===== config.mk =====
export PLATFORM = ihp-sg13g2
export DESIGN_NAME = fb_mem_arbiter
export DESIGN_NICKNAME = d
export VERILOG_FILES = /design/src/rtl/fb_mem_arbiter.sv
export SDC_FILE = /design/constraint.sdc
export NUM_CORES = 1
export LEC_CHECK = 0
export BUFFER_PORTS_ARGS = -buffer_cell sg13g2_buf_2
export CORE_AREA = 18 18 137 140
export DETAILED_ROUTE_END_ITERATION = 16
export DIE_AREA = 0 0 155 158
export GPL_TIMING_DRIVEN = 0
export PLACE_DENSITY = 0.82
export SLEW_MARGIN = 30
export SYNTH_ARGS = -nofsm -noshare
export SYNTH_HDL_FRONTEND = slang
export SYNTH_SLANG_ARGS = --single-unit

===== constraint.sdc =====
create_clock -name m_clock -period 2.1 [get_ports m_clock]
set_input_delay 0.42 -clock m_clock [delete_from_list [all_inputs] [get_ports m_clock]]
set_output_delay 0.42 -clock m_clock [all_outputs]
set_load 0.01 [all_outputs]

===== src/rtl/fb_mem_arbiter.sv =====
// fb_mem_arbiter
//   Shares one 16-bit framebuffer memory port (SDRAM controller front end)
//   between the VGA line fetcher (read bursts, deadline-critical) and the
//   Gouraud rasterizer pixel writer (single-word writes).
//
// Ports
//   m_clock, p_reset_n              clock, synchronous active-low reset
//   disp_req/adr/len                display burst request (adr/len sampled at grant)
//   disp_rvalid/rdata/done          read data pass-through, end-of-burst pulse
//   draw_req/adr/data, draw_ack     single-word write request and accept pulse
//   mem_req/we/adr/wdata, mem_ack   memory command channel
//   mem_rvalid/rdata                in-order read return channel
//
// Build option
//   FB_ARB_STATS_EN : adds stat_disp_words, stat_draw_words, stat_stall
//                     saturating 16-bit counters (for the HEX display).
module fb_mem_arbiter #(
  parameter int ADR_W      = 22,
  parameter int LEN_W      = 9,
  parameter int DRAW_QUOTA = 4
) (
  input  logic             m_clock,
  input  logic             p_reset_n,
  input  logic             disp_req,
  input  logic [ADR_W-1:0] disp_adr,
  input  logic [LEN_W-1:0] disp_len,
  output logic             disp_rvalid,
  output logic [15:0]      disp_rdata,
  output logic             disp_done,
  input  logic             draw_req,
  input  logic [ADR_W-1:0] draw_adr,
  input  logic [15:0]      draw_data,
  output logic             draw_ack,
  output logic             mem_req,
  output logic             mem_we,
  output logic [ADR_W-1:0] mem_adr,
  output logic [15:0]      mem_wdata,
  input  logic             mem_ack,
  input  logic             mem_rvalid,
  input  logic [15:0]      mem_rdata
`ifdef FB_ARB_STATS_EN
  ,
  output logic [15:0]      stat_disp_words,
  output logic [15:0]      stat_draw_words,
  output logic [15:0]      stat_stall
`endif
);

  localparam int QW = $clog2(DRAW_QUOTA + 1);
  localparam logic [QW-1:0]    QUOTA_MAX = QW'(DRAW_QUOTA);
  localparam logic [QW-1:0]    QUOTA_ONE = QW'(1);
  localparam logic [LEN_W-1:0] LEN_ONE   = LEN_W'(1);

  // ST_DONE holds the done pulse so the display requester can drop disp_req
  // before IDLE samples it again.
  typedef enum logic [1:0] {
    ST_IDLE = 2'd0,
    ST_DISP = 2'd1,
    ST_DRAW = 2'd2,
    ST_DONE = 2'd3
  } state_t;

  state_t           state_q, state_d;
  logic [ADR_W-1:0] base_q, base_d;
  logic [LEN_W-1:0] len_q, len_d;
  logic [LEN_W-1:0] issued_q, issued_d;
  logic [LEN_W-1:0] received_q, received_d;
  logic [QW-1:0]    quota_q, quota_d;
  logic [QW-1:0]    quota_inc;
  logic             rx_eff;

  // Next-state, counters and all port outputs
  always_comb begin
    state_d     = state_q;
    base_d      = base_q;
    len_d       = len_q;
    issued_d    = issued_q;
    received_d  = received_q;
    quota_d     = quota_q;
    mem_req     = 1'b0;
    mem_we      = 1'b0;
    mem_adr     = {ADR_W{1'b0}};
    mem_wdata   = 16'h0000;
    disp_rvalid = 1'b0;
    disp_rdata  = 16'h0000;
    disp_done   = 1'b0;
    draw_ack    = 1'b0;
    // A return beat beyond the burst length must not push received past len.
    rx_eff      = mem_rvalid && (received_q != len_q);
    quota_inc   = (quota_q == QUOTA_MAX) ? quota_q : (quota_q + QUOTA_ONE);

    case (state_q)
      ST_IDLE: begin
        if (disp_req) begin
          state_d    = ST_DISP;
          base_d     = disp_adr;
          len_d      = disp_len;
          issued_d   = {LEN_W{1'b0}};
          received_d = {LEN_W{1'b0}};
          quota_d    = {QW{1'b0}};
        end else if (draw_req) begin
          state_d = ST_DRAW;
        end else begin
          state_d = ST_IDLE;
        end
      end
      ST_DISP: begin
        mem_req     = (issued_q != len_q);
        mem_adr     = base_q + ADR_W'(issued_q);
        disp_rvalid = mem_rvalid;
        disp_rdata  = mem_rvalid ? mem_rdata : 16'h0000;
        if (mem_req && mem_ack) begin
          issued_d = issued_q + LEN_ONE;
        end else begin
          issued_d = issued_q;
        end
        if (rx_eff) begin
          received_d = received_q + LEN_ONE;
        end else begin
          received_d = received_q;
        end
        // Counting this cycle's beat lets done follow the last beat by one cycle.
        if ((received_q + LEN_W'(rx_eff)) == len_q) begin
          state_d = ST_DONE;
        end else begin
          state_d = ST_DISP;
        end
      end
      ST_DRAW: begin
        mem_req   = draw_req;
        mem_we    = 1'b1;
        mem_adr   = draw_adr;
        mem_wdata = draw_data;
        if (!draw_req) begin
          state_d = ST_IDLE;
        end else if (mem_ack) begin
          draw_ack = 1'b1;
          if (disp_req && (quota_inc == QUOTA_MAX)) begin
            state_d = ST_IDLE;
            quota_d = {QW{1'b0}};
          end else begin
            state_d = ST_DRAW;
            quota_d = quota_inc;
          end
        end else begin
          state_d = ST_DRAW;
        end
      end
      ST_DONE: begin
        disp_done = 1'b1;
        state_d   = ST_IDLE;
      end
      default: begin
        state_d = ST_IDLE;
      end
    endcase
  end

  // State and counter registers
  always_ff @(posedge m_clock) begin
    if (!p_reset_n) begin
      state_q    <= ST_IDLE;
      base_q     <= {ADR_W{1'b0}};
      len_q      <= {LEN_W{1'b0}};
      issued_q   <= {LEN_W{1'b0}};
      received_q <= {LEN_W{1'b0}};
      quota_q    <= {QW{1'b0}};
    end else begin
      state_q    <= state_d;
      base_q     <= base_d;
      len_q      <= len_d;
      issued_q   <= issued_d;
      received_q <= received_d;
      quota_q    <= quota_d;
    end
  end

`ifdef FB_ARB_STATS_EN
  logic [15:0] stat_disp_q, stat_disp_d;
  logic [15:0] stat_draw_q, stat_draw_d;
  logic [15:0] stat_stall_q, stat_stall_d;

  function automatic logic [15:0] sat_inc(input logic [15:0] v, input logic en);
    return (en && (v != 16'hFFFF)) ? (v + 16'd1) : v;
  endfunction

  // Statistics next values
  always_comb begin
    stat_disp_d  = sat_inc(stat_disp_q, (state_q == ST_DISP) && mem_req && mem_ack);
    stat_draw_d  = sat_inc(stat_draw_q, (state_q == ST_DRAW) && mem_req && mem_ack);
    stat_stall_d = sat_inc(stat_stall_q, draw_req && (state_q != ST_DRAW));
  end

  // Statistics registers
  always_ff @(posedge m_clock) begin
    if (!p_reset_n) begin
      stat_disp_q  <= 16'h0000;
      stat_draw_q  <= 16'h0000;
      stat_stall_q <= 16'h0000;
    end else begin
      stat_disp_q  <= stat_disp_d;
      stat_draw_q  <= stat_draw_d;
      stat_stall_q <= stat_stall_d;
    end
  end

  assign stat_disp_words = stat_disp_q;
  assign stat_draw_words = stat_draw_q;
  assign stat_stall      = stat_stall_q;
`endif

endmodule


Word level (Yosys, flattened, before mapping)
Cells that the tools add are included.

Bits in registers: 54. Output and inout bits: 59. Word-level logic and storage cells: 63.

Add/sub/neg operators: 5. Equal/unequal tests: 13. Multiplexer cells: 29. Reductions and logical operators: 10.

Operators with widths (count): 16-bit two-way mux (3); 22-bit case mux with 2 select lines (1); 9-bit case mux with 2 select lines (2); 9-bit two-way mux (3); 22-bit by 9-bit adder with 22-bit output (1); 9-bit by 1-bit adder with 9-bit output, second input constant (2); 9-bit != test (2); 3-bit two-way mux (5); 2-bit two-way mux (6); 2-bit != test, second input constant (5); 9-bit by 1-bit adder with 9-bit output (1); 9-bit == test (1); 2-bit case mux with 4 select lines (1); 3-bit == test, second input constant (2); 1-bit two-way mux (6); 3-bit case mux with 2 select lines (1); 3-bit AND reduction (2); 2-bit == test, second input constant (2); 4-bit AND reduction (1); 2-bit nonzero test (2); 3-bit by 1-bit adder with 3-bit output, second input constant (1); 1-bit logical AND (3); 2-bit by 1-bit == test with 1-bit output, second input constant (1); 2-bit logical NOT (1); 2 further kinds (2).

Logic depth before layout (Yosys ltp)
Gate-level depths: netlist (run 1).

Depth in word-level cells: 8. Gate-level depth with buffers: 10. Gate-level depth less buffers: 8.

Worst setup path after synthesis (run 1)
No wires, ideal clock.

Kind: reg-to-output. Start: reg issued_q[0]. End: out mem_adr[20]. Arrival time: 1.296 ns. Required time: 1.680 ns. Slack: 0.384 ns. Cell stages (with the launch flop): 10. Buffers on the path: 1. Path through: dfrbpq_1 -> buf_8 -> a22oi_1 -> o21ai_1 -> a21oi_2 -> o21ai_1 -> a21oi_2 -> nor4_2 -> xnor2_1 -> o21ai_1.

Word-level cells in the longest chain between the ends: 2.

Ends and longest elaborated chain: start: declaration (line 66) `logic [LEN_W-1:0] issued_q, issued_d;`; start signal: assignment (line 165) `issued_q <= {LEN_W{1'b0}};`; start signal: assignment (line 172) `issued_q <= issued_d;`; 22-bit by 9-bit adder with 22-bit output (line 109) `mem_adr = base_q + ADR_W'(issued_q);`; 22-bit case mux with 2 select lines (line 92) `case (state_q)`; end: declaration (line 36) `output logic [ADR_W-1:0] mem_adr,`.

No other way between the ends.

Worst setup path after layout (run 1)
Start: reg issued_q[4]. End: out mem_adr[12].

Same word-level chain as after synthesis.

==> impl_metrics.env, run 1 <==
export IMPL_io_pins=150
export IMPL_core_sq_mm=0.0143
export IMPL_ant_nets=0
export IMPL_timing_final_ws_setup_ns=-0.144
export IMPL_hpwl_um=15300
export IMPL_initial_core_util_pct=51.4
export IMPL_rsz0062_at_grt="yes"
export IMPL_avgSynthCellArea_sq_um=13.4
export IMPL_final_common_cell="buf_2"
export IMPL_drc=0
export IMPL_critPathMaxStageDelay_ns=0.21
export IMPL_path_delay_family="compound AO/OA/AOI/OAI gates"
export IMPL_cp_num_cells=11
export IMPL_synth_top_cell_area_share_pct=35.9
export IMPL_diodes=0
export IMPL_finalWirelength_um=19400
export IMPL_layout_drive_gt1_share_pct=24.6
export IMPL_ys_warn_count=1
export IMPL_reg2regPathDepth=11
export IMPL_grt_pass1_wl_um=29900
export IMPL_wl_per_cell_um=23.4
export IMPL_cts_tree="built"
export IMPL_ir_worst_vdd_v=0.00647
export IMPL_grt_max_degree=9
export IMPL_power_density_mw_per_mm2=234
export IMPL_grt_pass1_vias=4373
export IMPL_n_tap_cell=0
export IMPL_worstSetupPathType="reg -> out"
export IMPL_clkTransAtPathRegs_ns=0.05
export IMPL_rrSetupSlack_ns=0.38
export IMPL_cts_root_buffer="buf_4"
export IMPL_synthTopCellsByArea="dfrbpq_1, nand2_1, xnor2_1"
export IMPL_fin_crit_sh_pct=107
export IMPL_drtPass1Iterations=5
export IMPL_cts_buffers=9
export IMPL_cts_sinks=54
export IMPL_worstPathCellList="buf_8 > xor2_1 > buf_1 > nand4_1 > o21ai_1 > a21oi_2 > buf_8 > nor3_1 > xnor2_1 > o21ai_1 > buf_2"
export IMPL_syn_area_sq_mm=0.00737
export IMPL_cap_viol_max_count=0
export IMPL_cp_required_ns=1.68
export IMPL_final_setup_viol_count=14
export IMPL_violations="negative setup slack"
export IMPL_die_y_um=158
export IMPL_worst_slew_pin_slew_ns=0.366
export IMPL_hold_viol_final=0
export IMPL_critPathMaxFanout=6
export IMPL_viasPerCell=5.41
export IMPL_power_mw=2.31
export IMPL_rows=32
export IMPL_die_area_sq_mm=0.0245
export IMPL_status="finished with violations"
export IMPL_fmax_mhz=446
export IMPL_cts_path_max_buffers=2
export IMPL_drv_fanout=0
export IMPL_layout_common_cells="buf_2, nand2_1, buf_1"
export IMPL_fin_setup_tns_ns=-1.35
export IMPL_clock_skew_ns=0.00512
export IMPL_place_ws_ns=-0.0913
export IMPL_clk_latency_ns=0.23
export IMPL_syn_inst=551
export IMPL_ys_types=33
export IMPL_port_buffers=148
export IMPL_synthFlopType="dfrbpq_1"
export IMPL_first_iter_violations=372
export IMPL_grt_usage_pct=10.7
export IMPL_p_leak_nw=332
export IMPL_crit_slowest_cell="dfrbpq_2"
export IMPL_synth_largest_area_cell="dfrbpq_1"
export IMPL_worstSetupEndpointType="output pin"
export IMPL_postLayoutCoreUtil_pct=68.9
export IMPL_fin_nets=921
export IMPL_cp_start_kind="flop"
export IMPL_min_path_type="reg -> reg"
export IMPL_num_vias=4488
export IMPL_grt_overflow_total=0
export IMPL_worst_hold_path_num_cells=2
export IMPL_fill_cells=735
export IMPL_ys_seq_elements=54
export IMPL_htreeDepth=3
export IMPL_grt_antenna_before_repair=0
export IMPL_slew_violations=0
export IMPL_synth_seq_area_share_pct=35.9
export IMPL_cp_num_buf_inv=4
export IMPL_area_delta_synth_final_pct=34.1
export IMPL_die_w_um=155
export IMPL_gp_congestion=0.516
export IMPL_slew_headroom_pct=85.4
export IMPL_arrival_ns=1.82
export IMPL_final_min_clock_period_ns=2.24
-- state kept, by name (all words and copies together) (netlist names) --
name and flops:
state_q 2, len_q 9, quota_q 3, received_q 9, base_q 22, issued_q 9
-- routing by layer --
metal / up-vias / wire (um) / GRT usage (%)
Metal2: 1977 / 10400 / 29.5
Metal5: - / 0 / 0
Metal4: 0 / 1230 / 1.10
Metal3: 171 / 7790 / 14.5
Metal1: 2340 / - / -
-- worst register-to-register path: stages (launching register included) --
cell and delay, ns:
dfrbpq_2 0.20, buf_8 0.08, buf_1 0.14, xor2_1 0.14
nor4_1 0.21, nand4_1 0.23, nand3_1 0.10, buf_1 0.15
a21oi_1 0.12, nand2_1 0.07, xor2_1 0.11, nor2_1 0.04
-- cell type report --
cell class | count | area [sq um] | share of cell area (%)
buffer | 39 | 350 | 3.54
clock buffer | 9 | 131 | 1.32
clock inverter | 2 | 10.9 | 0.110
inverter | 19 | 105 | 1.06
multi-input combinational | 435 | 4290 | 43.4
sequential | 54 | 2660 | 26.9
tie | 54 | 392 | 3.97
timing repair buffer | 218 | 1950 | 19.8
-- timing repair --
action | in CTS | in global routing
hold buffers | 0 | 0
pin swaps | 17 | 23
setup endpoints to repair | 13 | 25
resized for setup | 15 | 22
setup buffers | 45 | 16
-- worst paths after layout --
kind | endpoint | startpoint
worst max register to register | issued_q[8] | issued_q[4]
worst min-delay path | base_q[21] | base_q[21]
worst min register to register | base_q[21] | base_q[21]
worst max-delay path | mem_adr[12] | issued_q[4]
-- kinds of logic (layout without fill, tap and decap cells) --
group	after synthesis	in the layout	share of synthesized area [%]
AND/OR/NAND/NOR	266	266	30.5
buffers and inverters	61	287	6.48
flip-flops	54	54	35.9
AO/OA/AOI/OAI	101	101	13.3
XOR/XNOR	62	62	12.2
multiplexers	6	6	1.48
other	1	54	0.0985
-- synthesized netlist by cell type (2+ instances only) --
| cell | n |
|---|---|
| inv_1 | 19 |
| mux2_1 | 6 |
| buf_2 | 3 |
| and2_1 | 45 |
| nand4_1 | 5 |
| xor2_1 | 19 |
| a21oi_2 | 4 |
| a22oi_1 | 7 |
| buf_1 | 34 |
| or2_1 | 3 |
| dfrbpq_1 | 54 |
| nor4_1 | 2 |
| nor2b_1 | 12 |
| nand2b_1 | 6 |
| nor2_1 | 50 |
| nand2_1 | 101 |
| buf_8 | 3 |
| nand3b_1 | 4 |
| nand3_1 | 12 |
| buf_4 | 2 |
| nor4_2 | 3 |
| a21oi_1 | 45 |
| nor3_1 | 13 |
| a21o_1 | 4 |
| or3_1 | 3 |
| and3_1 | 4 |
| a221oi_1 | 3 |
| xnor2_1 | 43 |
| o21ai_1 | 38 |
-- power breakdown --
part           switching, mW  internal (mW)
Sequential            0.0322           1.45
Clock                  0.231          0.162
Combinational          0.239          0.201
Total                  0.502           1.81
-- through the flow --
step	area (sq um)	hold WS, ns	cells
finish	9880	0.322	830
global route	9880	0.321	830
CTS	9790	0.325	827
detailed placement	9250	0.310	773
global placement	9100	0.298	752
floorplan	7750	0.288	604
No activity file was read; power rests on OpenSTA's default activity.
==> inputs of run 2 (changes only) <==
Settings changed: ABC_AREA set to 1, CORE_AREA 18 18 137 140 to 18 18 133 136, DIE_AREA 0 0 155 158 to 0 0 151 154, PLACE_DENSITY 0.82 to 0.81.
==> run 2 against run 1 <==
Compared with the run above:
- global-route usage is 0.31 points higher
- die area is 5.0% lower
- worst hold slack worse by 0.0087 ns
- clock skew is 0.0011 ns lower
- the flow still finishes with violations (negative setup slack)
- first-iteration DRC count is 24% lower
- sequential cell count stayed put
- synthesized cell count is 2.7% lower
- setup slack worse by 0.52 ns
- sequential power hardly changed
- final cell count is 2.3% lower
==> impl_metrics.env, run 2 <==
export IMPL_final_cells=811
export IMPL_rrSetupSlack_ns=0.23
export IMPL_clk_latency_ns=0.24
export IMPL_yosys_area_share_simple_pct=28.0
export IMPL_timing_final_ws_setup_ns=-0.660
export IMPL_syn_inst=536
export IMPL_grt_usage_pct=11.0
export IMPL_synth_common_cells="inv_1, o21ai_1, nand2_1"
export IMPL_area_delta_synth_final_pct=36.5
export IMPL_status="finished with violations"
export IMPL_die_w_um=151
export IMPL_die_area_sq_mm=0.0233
export IMPL_grt_max_degree=11
export IMPL_num_vias=4370
export IMPL_cts_sinks=54
export IMPL_syn_area_sq_mm=0.00669
export IMPL_n_tap_cell=0
export IMPL_critPathMaxFanout=4
export IMPL_cts_tree="built"
export IMPL_violations="negative setup slack"
export IMPL_rsz0062_at_grt="yes"
export IMPL_final_min_clock_period_ns=2.76
export IMPL_p_leak_nw=289
export IMPL_fin_nets=902
export IMPL_diodes=0
export IMPL_grt_overflow_total=0
export IMPL_layout_drive_gt1_share_pct=25.3
export IMPL_layout_common_cells="buf_2, inv_1, buf_1"
export IMPL_largest_reg_flops=22
export IMPL_ir_worst_vdd_v=0.00312
export IMPL_viasPerCell=5.39
export IMPL_yosysMostFrequentCell="inv_1"
export IMPL_ys_warn_count=1
export IMPL_grt_pass1_vias=4413
export IMPL_clock_skew_ns=0.00400
export IMPL_muxShareOfSynthArea_pct=0
export IMPL_hpwl_um=14800
export IMPL_grt_antenna_before_repair=0
export IMPL_startpoint="issued_q[0]"
export IMPL_synth_comb_area_leader="simple AND/OR/NAND/NOR gates"
export IMPL_cap_viol_max_count=0
export IMPL_synth_xor_area_share_pct=4.12
export IMPL_top_register="base_q"
export IMPL_synth_top_cell_area_share_pct=39.5
export IMPL_arrival_ns=2.34
export IMPL_worstSetupEndpointType="output pin"
export IMPL_cts_root_buffer="buf_4"
export IMPL_hold_viol_final=0
export IMPL_drv_fanout=0
export IMPL_slew_headroom_pct=87.5
export IMPL_dp_cells=754
export IMPL_worstSetupPathType="reg -> out"
export IMPL_ant_nets=0
export IMPL_synth_largest_area_cell="dfrbpq_1"
export IMPL_synth_compound_area_share_pct=17.6
export IMPL_cts_buffers=9
export IMPL_cp_required_ns=1.68
export IMPL_drc=0
export IMPL_initial_core_util_pct=51.4
export IMPL_synth_seq_area_share_pct=39.5
export IMPL_worst_slew_pin_slew_ns=0.312
export IMPL_final_setup_viol_count=16
export IMPL_port_buffers=148
export IMPL_slew_violations=0
export IMPL_timing_rr_start="state_q[1]"
export IMPL_fin_crit_sh_pct=131
export IMPL_min_path_type="reg -> reg"
export IMPL_rows=30
export IMPL_final_common_cell="buf_2"
export IMPL_avgSynthCellArea_sq_um=12.5
export IMPL_fmax_mhz=362
export IMPL_clkTransAtPathRegs_ns=0.05
export IMPL_drtPass1Iterations=4
export IMPL_grt_pass1_wl_um=29100
export IMPL_whs_ns=0.314
export IMPL_cts_path_max_buffers=2
export IMPL_postLayoutCoreUtil_pct=70.2
export IMPL_core_sq_mm=0.0130
export IMPL_power_density_mw_per_mm2=257
export IMPL_synthFlopType="dfrbpq_1"
export IMPL_first_iter_violations=281
export IMPL_synthTopCellsByArea="dfrbpq_1, o21ai_1, a21oi_1"
export IMPL_wl_per_cell_um=22.9
export IMPL_io_pins=150
export IMPL_cp_start_kind="flop"
export IMPL_worstSetupEndpoint="mem_adr[21]"
export IMPL_reg2regPathDepth=16
export IMPL_power_mw=2.34
export IMPL_die_y_um=154
export IMPL_ys_types=26
export IMPL_ys_seq_elements=54
export IMPL_rr_endpoint="issued_q[8]"
export IMPL_place_ws_ns=-0.690
export IMPL_finalWirelength_um=18500
export IMPL_htreeDepth=3
export IMPL_gp_congestion=0.509
-- run 2: cell types whose count changed after synthesis, sizes merged, moves of 5 or more --
cell,change
o21ai,+27
nor3,+9
nand3,+15
nor2,-10
and2,-45
xor2,-10
nand2,-30
inv,+72
a22oi,-5
mux2,-6
a21oi,+6
xnor2,-33
buf,-18
nor2b,+27
-- run 2: cell type report --
class,instances,area (sq um)
Tie cell,54,392
Timing Repair Buffer,213,1850
Sequential cell,54,2650
Clock buffer,9,131
Clock inverter,2,10.9
Buffer,22,189
Fill cell,680,3880
Inverter,91,503
Multi-Input combinational cell,366,3410
-- run 2: report_power, final --
group | total (mW) | switching (mW) | internal [mW]
Combinational | 0.450 | 0.265 | 0.185
Sequential | 1.51 | 0.0359 | 1.47
Clock | 0.381 | 0.220 | 0.161
-- run 2: critical path, cell delays in order (launching register included) --
cell and delay (ns):
dfrbpq_2 0.20, nand2_2 0.06, o21ai_1 0.19, nand2_2 0.10
nand2_2 0.04, nand3_1 0.12, nand2_2 0.06, nand3_1 0.15
nand2_2 0.06, nand2_2 0.07, nand2_2 0.05, nand4_1 0.15
nor3_2 0.14, nand4_1 0.17, nor3_2 0.14, buf_1 0.11
nand4_1 0.09, nand3_1 0.06, nand2_1 0.05, buf_2 0.09
-- run 2: repair_timing --
action                     in CTS  in global routing
hold buffers                    0                  0
setup buffers                  99                 12
pin swaps                      14                 15
resized for setup              12                 29
setup endpoints to repair      16                 49
-- run 2: logic make-up (layout without fill, tap and decap cells) --
logic type | Yosys count | after routing
other cells | 1 | 54
xor+xnor | 19 | 19
simple gates | 220 | 220
buf+inv | 115 | 337
flops | 54 | 54
compound gates | 127 | 127
-- run 2: routing by layer --
metal | track usage, % | wire (um)
Metal5 | 0 | 20
Metal4 | 0.557 | 1100
Metal3 | 15.7 | 7810
Metal2 | 29.2 | 9620
-- run 2: stage by stage --
| step | TNS, ns | instance area (sq um) |
|---|---|---|
| 4_1_cts | -7.93 | 9260 |
| 6_report | -6.45 | 9130 |
| 5_1_grt | -9.19 | 9130 |
| 3_3_place_gp | -3.32 | 8420 |
| 3_5_place_dp | -4.19 | 8540 |
| 2_1_floorplan | -0.758 | 7070 |
-- run 2: how the worst min path moves through the flow --
stage / from / to / slack (ns) / cells past startpoint
finish: base_q[11] / base_q[11] / 0.31 / 2
global route: disp_adr[4] / base_q[4] / 0.32 / 3
CTS: base_q[11] / base_q[11] / 0.31 / 2
detailed placement: base_q[11] / base_q[11] / 0.30 / 2
global placement: received_q[8] / received_q[8] / 0.30 / 2
floorplan: base_q[9] / base_q[9] / 0.28 / 2
==> inputs of run 3 (changes only) <==
Clock period 2.1 ns to 2.6 ns, I/O delays scaled along.
==> run 3 against run 2 <==
Compared with the run above:
- the flow still finishes with violations (negative setup slack)
- via count is 4.5% higher
- setup slack better by 0.29 ns
- largest power group unchanged
- sequential cell count stayed put
==> impl_metrics.env, run 3 (synthesis results as in run 2) <==
export IMPL_wl_metal2_um=10100
export IMPL_final_setup_viol_count=11
export IMPL_fmax_mhz=337
export IMPL_power_density_mw_per_mm2=202
export IMPL_num_vias=4566
export IMPL_drtPass1Iterations=4
export IMPL_clock_skew_ns=0.00316
export IMPL_rsz0062_at_grt="yes"
export IMPL_cts_tree="built"
export IMPL_worstSetupPathType="reg -> out"
export IMPL_crit_slowest_cell="dfrbpq_2"
export IMPL_critPathMaxFanout=4
export IMPL_drc=0
export IMPL_grt_antenna_before_repair=0
export IMPL_finalWirelength_um=20100
export IMPL_ctsHoldBuffers=0
export IMPL_grt_pass1_vias=4588
export IMPL_slew_violations=0
export IMPL_initial_core_util_pct=51.4
export IMPL_area_delta_synth_final_pct=40.1
export IMPL_cts_sinks=54
export IMPL_first_iter_violations=426
export IMPL_cp_start_kind="flop"
export IMPL_grt_pass1_wl_um=30900
export IMPL_multi_input_area_sq_mm=0.00338
export IMPL_fin_area_sq_mm=0.00938
export IMPL_wl_per_cell_um=24.0
export IMPL_timing_final_ws_setup_ns=-0.370
export IMPL_hpwl_um=14500
export IMPL_largest_reg_flops=22
export IMPL_violations="negative setup slack"
export IMPL_worst_slew_pin_slew_ns=0.286
export IMPL_fill_cells=648
export IMPL_cts_root_buffer="buf_4"
export IMPL_htreeDepth=3
export IMPL_regArea_sq_mm=0.00265
export IMPL_die_area_sq_mm=0.0233
export IMPL_worstPathCellList="nand2_2 > o21ai_1 > nand2_2 > nand2_2 > nand3_1 > nand2_2 > nand3_1 > buf_2 > nand2_2 > nand2_2 > nand2_2 > nand4_1 > nor3_2 > nand4_1 > nor3_2 > nand3_1 > nand2_1 > nand3_1 > nand2_1 > buf_2"
export IMPL_grt_max_degree=9
export IMPL_worstSetupEndpointType="output pin"
export IMPL_drv_fanout=0
export IMPL_whs_ns=0.319
export IMPL_core_sq_mm=0.0130
export IMPL_clkTransAtPathRegs_ns=0.05
export IMPL_cap_viol_max_count=0
export IMPL_final_common_cell="buf_2"
export IMPL_viasPerCell=5.45
export IMPL_dr_wl_metal4_um=1940
export IMPL_final_min_clock_period_ns=2.97
export IMPL_fin_nets=929
export IMPL_arrival_ns=2.45
export IMPL_path_common_cell="nand2_2"
export IMPL_slew_headroom_pct=88.6
export IMPL_p_leak_nw=282
export IMPL_rows=30
export IMPL_io_pins=150
export IMPL_top_register="base_q"
export IMPL_cts_buffers=9
export IMPL_gp_congestion=0.508
export IMPL_status="finished with violations"
export IMPL_die_y_um=154
export IMPL_critPathMaxStageDelay_ns=0.20
export IMPL_n_tap_cell=0
export IMPL_port_buffers=148
export IMPL_cp_required_ns=2.08
export IMPL_hold_viol_final=0
export IMPL_cts_path_max_buffers=2
export IMPL_placed_cell_area_sq_mm=0.00855
export IMPL_clk_latency_ns=0.24
export IMPL_fin_crit_sh_pct=114
export IMPL_min_path_type="reg -> reg"
export IMPL_layout_drive_gt1_share_pct=24.5
export IMPL_grt_usage_pct=11.7
export IMPL_ant_nets=0
export IMPL_layout_common_cells="buf_2, buf_1, inv_1"
export IMPL_diodes=0
export IMPL_grt_overflow_total=0
export IMPL_ir_worst_vdd_v=0.00555
export IMPL_die_w_um=151
export IMPL_dr_wl_metal3_um=8070
-- run 3: changes by cell type in the layout (fill, tap and decap cells not counted) --
| cell | before | now |
|---|---|---|
| a21oi_2 | 4 | 2 |
| nor2_2 | 2 | 4 |
| nand2_2 | 18 | 14 |
| buf_2 | 153 | 154 |
| nor4_1 | 4 | 5 |
| a21oi_1 | 51 | 53 |
| buf_8 | 1 | 6 |
| nand2_1 | 53 | 57 |
| buf_1 | 76 | 98 |
| nor2_1 | 38 | 36 |
| nor4_2 | 1 | 0 |
| buf_4 | 14 | 13 |
-- run 3: final timing paths --
check / startpoint / to / slack [ns] / cells after the start
setup / recovery: issued_q[0] / mem_adr[21] / -0.37 / 20
hold / removal: base_q[21] / base_q[21] / 0.32 / 2
setup reg to reg: state_q[1] / issued_q[8] / 0.40 / 15
hold reg to reg: base_q[21] / base_q[21] / 0.32 / 2
-- run 3: layout make-up --
type	count	area share (%)
multi-input cells	366	36.0
flip-flops and latches	54	28.3
repair buffers	239	22.5
inverters	91	5.36
tie cells	54	4.18
plain buffers	23	2.09
clock buffers	9	1.39
clock inverters	2	0.116
-- run 3: per-layer routing --
metal | global-route usage, % | up-vias | part of all wire, %
Metal3 | 15.9 | 224 | 40
Metal5 | 0 | - | 0.015
Metal2 | 29.8 | 2018 | 50
Metal4 | 2.79 | 4 | 9.6
Metal1 | - | 2320 | -
-- run 3: stage by stage --
step | setup TNS [ns] | utilization (%) | cells | setup slack (ns) | total power, mW
after floorplan | 0 | - | 589 | 0.179 | 1.42
after global placement | -0.660 | 64.7 | 737 | -0.200 | 1.56
after detailed placement | -1.10 | 65.7 | 755 | -0.302 | 1.58
after CTS | -2.71 | 72.8 | 866 | -0.241 | 1.89
after global routing | -5.52 | 72.1 | 838 | -0.597 | 1.97
final | -2.55 | 72.1 | 838 | -0.370 | 1.89
-- run 3: worst max-delay path, delay by kind of cell (launching register included) --
kind            cells  cell delay, ns
simple gates       17            1.60
flops               1            0.20
buf+inv             2            0.21
compound gates      1            0.19
-- run 3: timing repair --
item,CTS,global route
cloned,0,0
gates resized for setup,18,25
endpoints found under the setup margin,9,18
setup buffers,101,9
pin swaps,11,15
endpoints found under the hold margin,0,0
-- run 3: report_power, final --
| group | internal, mW | switching, mW |
|---|---|---|
| clock network | 0.130 | 0.182 |
| logic | 0.148 | 0.210 |
| registers | 1.19 | 0.0274 |
| total | 1.47 | 0.420 |
